**config.mk**
```make
export PLATFORM = ihp-sg13g2
export DESIGN_NAME = besthop_select
export DESIGN_NICKNAME = d
export VERILOG_FILES = /design/src/rtl/besthop_select.sv
export SDC_FILE = /design/constraint.sdc
export NUM_CORES = 1
export LEC_CHECK = 0
export BUFFER_PORTS_ARGS = -buffer_cell sg13g2_buf_4
export CAP_MARGIN = 25
export CORE_MARGIN = 35
export CORE_UTILIZATION = 52
export CTS_CLUSTER_DIAMETER = 150
export CTS_CLUSTER_SIZE = 5
export DETAILED_ROUTE_END_ITERATION = 8
export PLACE_DENSITY = 0.84
export SLEW_MARGIN = 5
export SYNTH_ARGS = -nofsm -noshare
export SYNTH_HDL_FRONTEND = slang
export SYNTH_SLANG_ARGS = --single-unit
```
**constraint.sdc**
```tcl
create_clock -name clock -period 1.5 [get_ports clock]
set_input_delay 0.15 -clock clock [delete_from_list [all_inputs] [get_ports clock]]
set_output_delay 0.15 -clock clock [all_outputs]
set_load 0.05 [all_outputs]
```
**src/rtl/besthop_select.sv**
```systemverilog
// besthop_select: scans the neighbour Q-table and reports the highest-Q neighbour (index, node ID and Q-value).
// Epsilon-greedy exploration is compiled in when BESTHOP_EXPLORE_EN is defined.
module besthop_select #(
  parameter int MAX_NEIGHBORS = 32
) (
  input  logic        clock,
  input  logic        rst,
  input  logic        start,
  input  logic [15:0] data_in,
  output logic [10:0] address,
  output logic [15:0] besthop,
  output logic [15:0] action,
  output logic [15:0] best_q,
  output logic        no_route,
  output logic        explored,
  output logic        busy,
  output logic        done
);
  typedef enum logic [2:0] {IDLE, CNT_A, CNT_L, Q_A, Q_L, ID_A, ID_L, DONE} state_t;
  state_t state, next;
  logic [6:0] n, n_in, i, best, best_nx, win;
  logic [15:0] q_nx, win_q;
  logic take, last;
  assign n_in = data_in > 16'(MAX_NEIGHBORS) ? 7'(MAX_NEIGHBORS) : data_in[6:0];
  assign take = i == 7'd0 || data_in > best_q;
  assign best_nx = take ? i : best;
  assign q_nx = take ? data_in : best_q;
  assign last = i == n - 7'd1;
`ifdef BESTHOP_EXPLORE_EN
  logic [15:0] lfsr, qr;
  logic [5:0] r;
  logic expl;
  assign win = expl ? 7'(r) : best_nx;
  assign win_q = expl ? (i == 7'(r) ? data_in : qr) : q_nx;
  always_ff @(posedge clock)
    if (rst) begin
      lfsr <= 16'hACE1;
      qr <= '0;
      r <= '0;
      expl <= 1'b0;
      explored <= 1'b0;
    end else begin
      lfsr <= {lfsr[14:0], lfsr[15] ^ lfsr[13] ^ lfsr[12] ^ lfsr[10]};
      if (state == CNT_L) begin
        expl <= n_in != 7'd0 && lfsr[3:0] == 4'd0;
        r <= 7'(lfsr[9:4]) >= n_in ? 6'd0 : lfsr[9:4];
        explored <= 1'b0;
      end
      if (state == Q_L && i == 7'(r)) qr <= data_in;
      if (state == Q_L && last) explored <= expl;
    end
`else
  assign win = best_nx;
  assign win_q = q_nx;
  assign explored = 1'b0;
`endif
  always_comb begin
    next = state;
    case (state)
      IDLE:    next = start ? CNT_A : IDLE;
      CNT_A:   next = CNT_L;
      CNT_L:   next = n_in == 7'd0 ? DONE : Q_A;
      Q_A:     next = Q_L;
      Q_L:     next = last ? ID_A : Q_A;
      ID_A:    next = ID_L;
      ID_L:    next = DONE;
      DONE:    next = start ? DONE : IDLE;
      default: next = IDLE;
    endcase
  end
  // address is loaded on entry to each *_A state so read data arrives in the matching *_L state
  always_ff @(posedge clock)
    if (rst) begin
      state <= IDLE;
      address <= '0;
      besthop <= '0;
      action <= '0;
      best_q <= '0;
      no_route <= 1'b0;
      busy <= 1'b0;
      done <= 1'b0;
      n <= '0;
      i <= '0;
      best <= '0;
    end else begin
      state <= next;
      busy <= next != IDLE && next != DONE;
      done <= next == DONE;
      case (state)
        IDLE: if (start) address <= 11'h046;
        CNT_L: begin
          n <= n_in;
          i <= '0;
          best <= '0;
          best_q <= '0;
          no_route <= n_in == 7'd0;
          if (n_in == 7'd0) begin
            besthop <= 16'hFFFF;
            action <= 16'hFFFF;
          end else address <= 11'h0C8;
        end
        Q_L: begin
          i <= i + 7'd1;
          best <= last ? win : best_nx;
          best_q <= last ? win_q : q_nx;
          address <= last ? 11'h048 + 11'({win, 1'b0}) : 11'h0C8 + 11'({i + 7'd1, 1'b0});
        end
        ID_L: begin
          besthop <= data_in;
          action <= 16'(best);
        end
        default: ;
      endcase
    end
endmodule

```
==> results of run 1 <==
## Yosys cell counts, types with 8 or more instances
cell type / instances / area share
nand2b_1: 21 / 0.023
and3_1: 13 / 0.020
xnor2_1: 17 / 0.029
nor2b_1: 17 / 0.018
nand3_1: 19 / 0.021
nor2_1: 35 / 0.030
nand2_1: 54 / 0.047
inv_1: 41 / 0.027
mux2_1: 8 / 0.017
a21oi_1: 45 / 0.049
nor3_1: 15 / 0.016
dfrbpq_1: 74 / 0.43
nand4_1: 21 / 0.027
buf_1: 44 / 0.038
a221oi_1: 11 / 0.019
o21ai_1: 70 / 0.076
## power groups by stage
| stage | sequential, W | combinational [W] | clock (W) |
|---|---|---|---|
| 3_3_place_gp | 0.00277 | 0.000381 | 0 |
| 3_5_place_dp | 0.00277 | 0.000388 | 0 |
| 5_1_grt | 0.00275 | 0.000452 | 0.00155 |
| 2_1_floorplan | 0.00282 | 0.000194 | 0 |
| 6_report | 0.00275 | 0.000414 | 0.00145 |
| 4_1_cts | 0.00274 | 0.000399 | 0.00147 |
## per-layer routing
layer   global-route usage  part of all wire
Metal2              0.1754              0.51
Metal5                   0           0.00087
Metal4           0.0003319             0.044
Metal3              0.1117              0.45
## worst max path at each step
stage,startpoint,end,depth (start not counted)
after floorplan,best_q[4],address[7],10
after global routing,n[3],address[1],10
after CTS,best_q[9],best_q[14],9
after detailed placement,n[2],address[1],10
final,n[3],address[1],10
after global placement,data_in[4],best_q[10],11
## registers in the layout (all words and copies together) (netlist names)
name,cells
i,7
n,6
no_route,1
best,7
state,3
besthop,16
done,1
address,8
busy,1
best_q,16
action,8
## worst max-delay path: stages, from the launching register on
cell and delay (ps):
dfrbpq_2 190, or4_1 270, nor4_2 130, or3_1 110, and4_1 190, buf_2 100
buf_2 100, nor2_1 60, nor3_2 110, o21ai_1 90, a21oi_1 70
## cell type report
class                      instances  area share
inverter                          41     0.02048
tie                               78     0.05196
clock buffer                      25     0.04130
timing repair buffer             174      0.1827
sequential                        74      0.3341
clock inverter                     6    0.002997
multi-input combinational        399      0.3665
## metrics by stage
step | setup slack, ps | hold WS [ps]
6_report | -38.23 | 16.46
5_1_grt | -82.79 | 1.243
4_1_cts | 2.140 | 0.5325
3_5_place_dp | -49.40 | 283.9
3_3_place_gp | 24.01 | 278.7
2_1_floorplan | -2.852 | 254.2
## placed cells by master (no fill, tap or decap), types with 6 or more instances in the layout
cell type	netlist	routed
buf_1	44	82
buf_4	2	80
tiehi	1	74
o21ai_1	70	70
dfrbpq_1	74	66
nand2_1	54	54
inv_1	41	47
a21oi_1	45	45
nor2_1	35	35
nand4_1	21	21
buf_8	6	21
nand2b_1	21	20
nand3_1	19	19
xnor2_1	17	17
nor2b_1	17	16
nor3_1	15	14
and3_1	13	13
a221oi_1	11	11
buf_2	7	10
mux2_1	8	8
dfrbpq_2	0	8
a22oi_1	7	7
nor4_1	7	6
dlygate4sd3_1	0	6
## kinds of logic (layout without fill, tap and decap cells)
family	after synthesis	count (layout)
simple gates	234	234
other cells	2	78
compound gates	135	135
mux	8	8
buf+inv	100	246
xor+xnor	22	22
flops	74	74
## repair_timing
| item | CTS | global route |
|---|---|---|
| setup endpoints to repair | 13 | 32 |
| hold buffers | 5 | 1 |
| pin swaps | 4 | 11 |
| resized for setup | 2 | 9 |
| setup buffers | 6 | 4 |
| endpoints found under the hold margin | 5 | 1 |
==> results.md, run 1 <==
- DR pass1 iterations: 5
- Vias per cell: 5.944
- Final Util: 0.7108
- Setup total negative slack: -126.8 ps
- DR vias: 4737
- Syn Area/Cell: 14.58 µm²
- Logic gate share of total power: 0.090
- RSZ-0062 raised after global routing: yes
- Metal3 routed WL: 9252 µm
- Worst path required time: 1710 ps
- Starting Density: 0.5469
- Compound-gate portion of the synthesized area: 0.1558
- CTS max path bufs: 2
- Internal: 0.003742 W
- Status: finished, violations left
- TAP cells: 0
- Die area: 0.03880 mm²
- Grt total ovfl: 0
- Metal4 Routed Length: 898 µm
- Final min period: 1538 ps
- Final WL: 20600 µm
- Skew final: 8.449 ps
- Post-synthesis mux area share: 0.01732
- Synth Flop Type: dfrbpq_1
- Final setup fails: 11
- Reg2reg start: n[3]
- Max-Cap Viols: 0
- Slew headroom: 0.8543
- Share of cells above drive strength 1: 0.1706
- Row cnt: 32
- Hold Path Origin: data_in[6]
- Total Routing Usage GR: 0.07027
- XOR/XNOR share of the synthesized area: 0.03810
- Sequential fraction of the synthesis area: 0.4325
- R2R Path End: address[1]
- Worst EP arrival: 1750 ps
- Max-fanout violation count: 1
- Hpwl dp: 16090 µm
- Clk pin slew, worst setup/hold paths: 40 ps
- WL Metal2: 10430 µm
- VDD IR-drop max: 0.006774 V
- Die W: 197.0 µm
- Final Hold Viols: 0
- PwrDens: 422.6 mW/mm²
- DRC viols: 0
- Fmax: 0.6501 GHz
- Layout fillers: 699
- I/O pin cnt: 82
- Yosys reg bits: 74
- CTS tree: built
- Post-route ant nets: 0
- Final non-filler cell total: 797
- Clock sinks: 74
- Max Slew Vio Count: 0
- H-tree depth: 4
- Initial antenna violation count: 0
- WL/cell: 25.85 µm
- Max Fanout on Critical Path: 4
- Fin area: 0.01090 mm²
- IO buf count: 77
- Period utilization: 1.025
- Inst Count DP: 750
- Clock Power Share: 0.314
- Path depth of the worst reg2reg path: 10
- Simple-Gate Fraction of Synth Area: 0.2619
- Number of CTS-inserted buffers: 17
- DP Area: 0.01018 mm²
- Worst Setup Path Type: flop to flop
- Psw: 0.0008627 W
- Setup slack, reg-to-reg: -40 ps
- Synth unique cells: 37
- Worst Tran Pin Value: 365.3 ps
- Pwr Total: 0.004605 W
- Sw Share: 0.1873
- Crit. End Element: flop
- Later-pin clock latency in the skew report: 340 ps
- DRT iter0 DRCs: 321
- Final RePlAce weighted congestion: 0.5293
- Final WS setup: -38.23 ps
- Multi-input logic area: 0.003993 mm²
- Synth-to-Final Area Change: 29.98%
- Vias in the first global route: 4708
- Global-route wire length before repair: 31910 µm
- Root Buffer: buf_4
- FF/Latch Area: 0.003640 mm²
- Main combinational cell family by area after synthesis: simple AND/OR/NAND/NOR gates
- Hold-critical path depth: 3
- Diode count: 0
- # nets final: 804
- Core ar.: 0.01533 mm²
- Synth Cell Area: 0.008383 mm²
- Type of the worst min-delay path: input pin to flop
- Failing checks: fanout limit, setup timing
- Cells after Synth: 575
- Hold Path Sink: best_q[6]
- CP Launch Type: flop
- Largest net degree at the start of global routing: 17
- Sequential share of power: 0.596
- Die height: 197.0 µm
- Leak: 353.4 nW
- YS warnings: 1
(Power assumes the default switching activity.)
==> inputs of run 2 (changes only) <==
--- a/config.mk
+++ b/config.mk
@@ -12,7 +12,9 @@
 export CTS_CLUSTER_DIAMETER = 150
 export CTS_CLUSTER_SIZE = 5
 export DETAILED_ROUTE_END_ITERATION = 8
+export MAX_ROUTING_LAYER = Metal4
 export PLACE_DENSITY = 0.84
+export RECOVER_POWER = 50
 export SLEW_MARGIN = 5
 export SYNTH_ARGS = -nofsm -noshare
 export SYNTH_HDL_FRONTEND = slang
==> run 2 against run 1 <==
- the run still ends with fanout limit, setup timing unresolved
- count of clock-buffer cells in the layout did not move
- total power fell by 0.12%
- clock skew barely moved
- cell count did not move
- wire length rose by 0.10%
- critical path depth fell by 2
- sequential share of layout area rose by 0.50 points
- sequential power barely moved
- design area fell by 1.5%
- worst hold slack barely moved
- via count rose by 0.59%
- core utilization fell by 1.0 points
- critical endpoint is now address[5]
- highest routed layer is now Metal4
==> results.md, run 2 (same netlist as run 1, synthesis figures left out) <==
- Slowest cell delay on critical path: 270 ps
- CTS max path bufs: 2
- Max-Cap Viols: 0
- Global-route wire length before repair: 31950 µm
- TAP cells: 0
- Final Hold Viols: 0
- Crit. End Element: flop
- Clk pin slew, worst setup/hold paths: 40 ps
- Total Routing Usage GR: 0.09695
- Final WS setup: -33.82 ps
- Clock sinks: 74
- Final setup fails: 2
- WL Metal2: 10590 µm
- PwrDens: 428.4 mW/mm²
- Metal3 track demand over resource: 0.1125
- Worst path required time: 1700 ps
- Vias per cell: 5.979
- Number of CTS-inserted buffers: 17
- Period utilization: 1.023
- CP Launch Type: flop
- Skew final: 8.023 ps
- Worst EP arrival: 1730 ps
- Worst Setup Path Type: flop to flop
- Diode count: 0
- Row cnt: 32
- Status: finished, violations left
- Type of the worst min-delay path: input pin to flop
- Later-pin clock latency in the skew report: 340 ps
- Critical-path cell list: or4_1 -> nor4_2 -> or3_1 -> and4_1 -> and2_2 -> nand3_1 -> mux2_1 -> a221oi_1
- DR pass1 iterations: 4
- Fmax: 0.6520 GHz
- Pwr Total: 0.004599 W
- Largest net degree at the start of global routing: 17
- Metal2 Track Usage GR: 0.1741
- Most frequent cells in the layout: buf_1 (104), tiehi (74), o21ai_1 (70)
- Max-fanout violation count: 1
- Starting Density: 0.5469
- Initial antenna violation count: 0
- Leak: 357.4 nW
- Die height: 197.0 µm
- DR vias: 4765
- Core ar.: 0.01533 mm²
- Metal3 routed WL: 9142 µm
- IO buf count: 77
- WL/cell: 25.87 µm
- Worst Tran Pin Value: 377.7 ps
- Max Fanout on Critical Path: 4
- Final min period: 1534 ps
- Die W: 197.0 µm
- Failing checks: fanout limit, setup timing
- DRT iter0 DRCs: 313
- H-tree depth: 4
- Root Buffer: buf_4
- Grt total ovfl: 0
- Path depth of the worst reg2reg path: 8
- # nets final: 804
- Vias in the first global route: 4739
- Hold Path Origin: data_in[6]
- Max Slew Vio Count: 0
- Setup slack, reg-to-reg: -30 ps
- Hpwl dp: 16090 µm
- Layout fillers: 712
- DRC viols: 0
- Most Crowded Layer GR: Metal2
- Final RePlAce weighted congestion: 0.6591
- Post-route ant nets: 0
- Hold Path Sink: best_q[6]
- Reg2reg start: n[3]
- Slew headroom: 0.8494
- Largest regs: best_q x16, besthop x16
- Setup total negative slack: -66.54 ps
- I/O pin cnt: 82
- Final WL: 20620 µm
- Hold-critical path depth: 3
- Metal4 Routed Length: 892 µm
- Grt Metal4 use: 0.0003319
- CTS tree: built
- VDD IR-drop max: 0.006852 V
- Share of cells above drive strength 1: 0.1430
- Die area: 0.03880 mm²
- R2R Path End: address[5]
- Synth-to-Final Area Change: 28.07%
- Commonest non-fill, non-tap cell in the layout: buf_1
- Slowest cell on the critical path: or4_1
- RSZ-0062 raised after global routing: yes
==> run 2: power by group <==
group          switching, W  total [W]  internal, W
registers         0.0000213    0.00274      0.00272
clock network      0.000569    0.00144     0.000876
logic              0.000271   0.000409     0.000139
==> run 2: worst max path at each step <==
stage,from,to,cells after the start,slack [ps]
finish,n[3],address[5],8,-30
global route,best_q[7],best_q[14],10,-80
floorplan,best_q[4],address[7],10,-3
detailed placement,n[2],address[1],10,-50
CTS,best_q[9],best_q[14],9,2
global placement,data_in[4],best_q[10],11,20
==> run 2: layer usage <==
layer,share of wire,vias up
Metal2,0.51,2219
Metal5,0,-
Metal3,0.44,173
Metal1,-,2373
Metal4,0.043,0
==> run 2: through the flow <==
stage          cell area [µm²]  worst slack (ps)  hold slack (ps)    util  std cells
4_1_cts                  10790             2.140           0.5325  0.7040        792
3_3_place_gp             10180             24.01            278.7  0.6638        750
5_1_grt                  10740            -80.76            3.669  0.7004        797
3_5_place_dp             10180            -49.40            283.9  0.6638        750
6_report                 10740            -33.82            16.01  0.7004        797
2_1_floorplan             8947            -2.852            254.2       -        651
==> run 2: timing repair <==
item                                    CTS  global route
hold buffers                              5             1
endpoints found under the setup margin   13            32
gates resized for setup                   2             9
endpoints found under the hold margin     5             1
setup buffers                             6             4
pin swaps                                 4            11
==> run 2: layout make-up <==
cell class                      instances  area [µm²]  share of cell area
Clock buffer                           25       450.0             0.04191
Clock inverter                          6       32.66            0.003042
Inverter                               41       223.2             0.02079
Multi-Input combinational cell        399        3993              0.3720
Sequential cell                        74        3640              0.3390
Tie cell                               78       566.1             0.05273
Timing Repair Buffer                  174        1831              0.1705
==> run 2: critical path, delay by kind of cell (launching register included) <==
kind,cells,cell delay (ps)
flops,1,190
mux,1,140
compound gates,1,140
simple gates,6,930
==> inputs of run 3 (changes only) <==
--- a/config.mk
+++ b/config.mk
@@ -13,7 +13,7 @@
 export CTS_CLUSTER_SIZE = 5
 export DETAILED_ROUTE_END_ITERATION = 8
 export MAX_ROUTING_LAYER = Metal4
-export PLACE_DENSITY = 0.84
+export PLACE_DENSITY_LB_ADDON = 0.2
 export RECOVER_POWER = 50
 export SLEW_MARGIN = 5
 export SYNTH_ARGS = -nofsm -noshare
==> run 3 against run 2 <==
- the flow still finishes with violations (fanout limit, setup timing)
- sequential share of layout area increased by 0.057 points
- sequential cell count is the same
- cell count rose by 2.8%
- sequential power barely moved
- wire length rose by 3.4%
- worst setup slack got worse by 0.83 ps
- total power is 0.59% higher
- maximum frequency barely moved
- clock skew fell by 0.68 ps
- first-iteration DRC count grew 0.64%
- clock power rose by 3%
- highest routed layer unchanged
==> results.md, run 3 (same netlist as run 1, synthesis figures left out) <==
- Clk pin slew, worst setup/hold paths: 40 ps
- Total Routing Usage GR: 0.09752
- Final min period: 1535 ps
- Initial antenna violation count: 0
- Status: finished, violations left
- Failing checks: fanout limit, setup timing
- I/O pin cnt: 82
- Die height: 197.0 µm
- Max Slew Vio Count: 0
- Critical path endpoint: address[7]
- Tightest hold margin: 9.830 ps
- Worst Setup Path Type: flop to flop
- Max Fanout on Critical Path: 5
- Skew final: 7.340 ps
- Max-Cap Viols: 0
- Final Hold Viols: 0
- Setup slack, reg-to-reg: -30 ps
- Core ar.: 0.01533 mm²
- Final WL: 21320 µm
- Leak: 342.9 nW
- Path depth of the worst reg2reg path: 9
- DR pass1 iterations: 5
- Fin area: 0.01073 mm²
- Pwr Total: 0.004626 W
- Number of CTS-inserted buffers: 17
- Die area: 0.03880 mm²
- Global-route wire length before repair: 32000 µm
- DP Area: 0.01035 mm²
- Synth-to-Final Area Change: 27.99%
- Hpwl dp: 16820 µm
- Starting Density: 0.5469
- DRT iter0 DRCs: 315
- Root Buffer: buf_4
- Grt total ovfl: 0
- Crit. End Element: flop
- Commonest non-fill, non-tap cell in the layout: buf_1
- Final RePlAce weighted congestion: 0.6667
- Final setup fails: 5
- Vias per cell: 5.875
- DR vias: 4812
- TAP cells: 0
- Largest regs: best_q x16, besthop x16
- Final Util: 0.6999
- Clock sinks: 74
- VDD IR-drop max: 0.01249 V
- Largest net degree at the start of global routing: 17
- Post-route ant nets: 0
- Row cnt: 32
- Worst path required time: 1710 ps
- Period utilization: 1.023
- R2R Path End: address[7]
- CTS tree: built
- PwrDens: 431.2 mW/mm²
- RSZ-0062 raised after global routing: yes
- Share of cells above drive strength 1: 0.1221
- CTS max path bufs: 2
- DRC viols: 0
- Worst Tran Pin Value: 393.8 ps
- # nets final: 825
- Reg2reg start: best_q[8]
- Worst EP arrival: 1740 ps
- Diode count: 0
- Die W: 197.0 µm
- Max-fanout violation count: 1
- Vias in the first global route: 4811
- Worst Setup SP: best_q[8]
- Later-pin clock latency in the skew report: 340 ps
- IO buf count: 77
- Final WS setup: -34.66 ps
- Fmax: 0.6516 GHz
- H-tree depth: 4
- Most frequent cells in the layout: buf_1 (147), tiehi (74), o21ai_1 (70)
- Type of the worst min-delay path: input pin to flop
- CP Launch Type: flop
- Slew headroom: 0.8429
- WL/cell: 26.03 µm
## run 3: cell count changes in the layout (fill, tap and decap cells not counted), moves of 4 or more
| cell | delta |
|---|---|
| buf_4 | -25 |
| buf_1 | +43 |
| buf_2 | +6 |
| dlygate4sd3_1 | -4 |
## run 3: what timing repair did
| action | 4_1_cts | 5_1_grt |
|---|---|---|
| pin swaps | 8 | 34 |
| resized for setup | 4 | 21 |
| setup endpoints to repair | 20 | 31 |
| hold buffers | 1 | 1 |
| endpoints found under the hold margin | 2 | 1 |
| setup buffers | 9 | 11 |
## run 3: how the worst min path moves through the flow
stage,startpoint,endpoint,slack [ps],cells after the start
CTS,data_in[10],best_q[10],2,3
detailed placement,besthop[14],besthop[14],280,2
finish,data_in[10],best_q[10],10,3
global route,data_in[10],best_q[10],3,3
floorplan,data_in[11],best_q[11],250,2
global placement,action[2],action[2],280,2
## run 3: cell type report
cell class / instances / area, µm²
inverter: 41 / 223.2
sequential: 74 / 3643
fill: 768 / 4600
multi-input combinational: 399 / 4006
tie: 78 / 566.1
timing repair buffer: 195 / 1800
clock inverter: 6 / 32.66
clock buffer: 26 / 457.2
## run 3: through the flow
step | std cells | TNS, ps | setup WS [ps]
2_1_floorplan | 651 | -2.852 | -2.852
3_3_place_gp | 771 | -72.59 | -11.83
3_5_place_dp | 771 | -780.4 | -74.13
4_1_cts | 813 | -33.63 | -33.63
5_1_grt | 819 | -1723 | -116.7
6_report | 819 | -102.8 | -34.66
## run 3: report_power, final
part | switching [W] | internal [W] | total, W
clock network | 0.000597 | 0.000884 | 0.00148
logic | 0.000274 | 0.000130 | 0.000404
registers | 0.0000175 | 0.00272 | 0.00274
total | 0.000889 | 0.00374 | 0.00463
## run 3: metal layers
metal	wire [µm]	vias up	track usage
Metal3	9395	194	0.1133
Metal2	10880	2199	0.1736
Metal5	0	-	-
Metal1	-	2419	-
Metal4	1037	0	0.001659
## run 3: worst max-delay path, cell delays in order (launching register included)
cell      delay [ps]
dfrbpq_2         190
nor2b_1           80
nor4_2           140
nand4_1          140
buf_2            120
or4_1            250
nand2_2          120
buf_8            100
mux2_1           170
o21ai_1          100
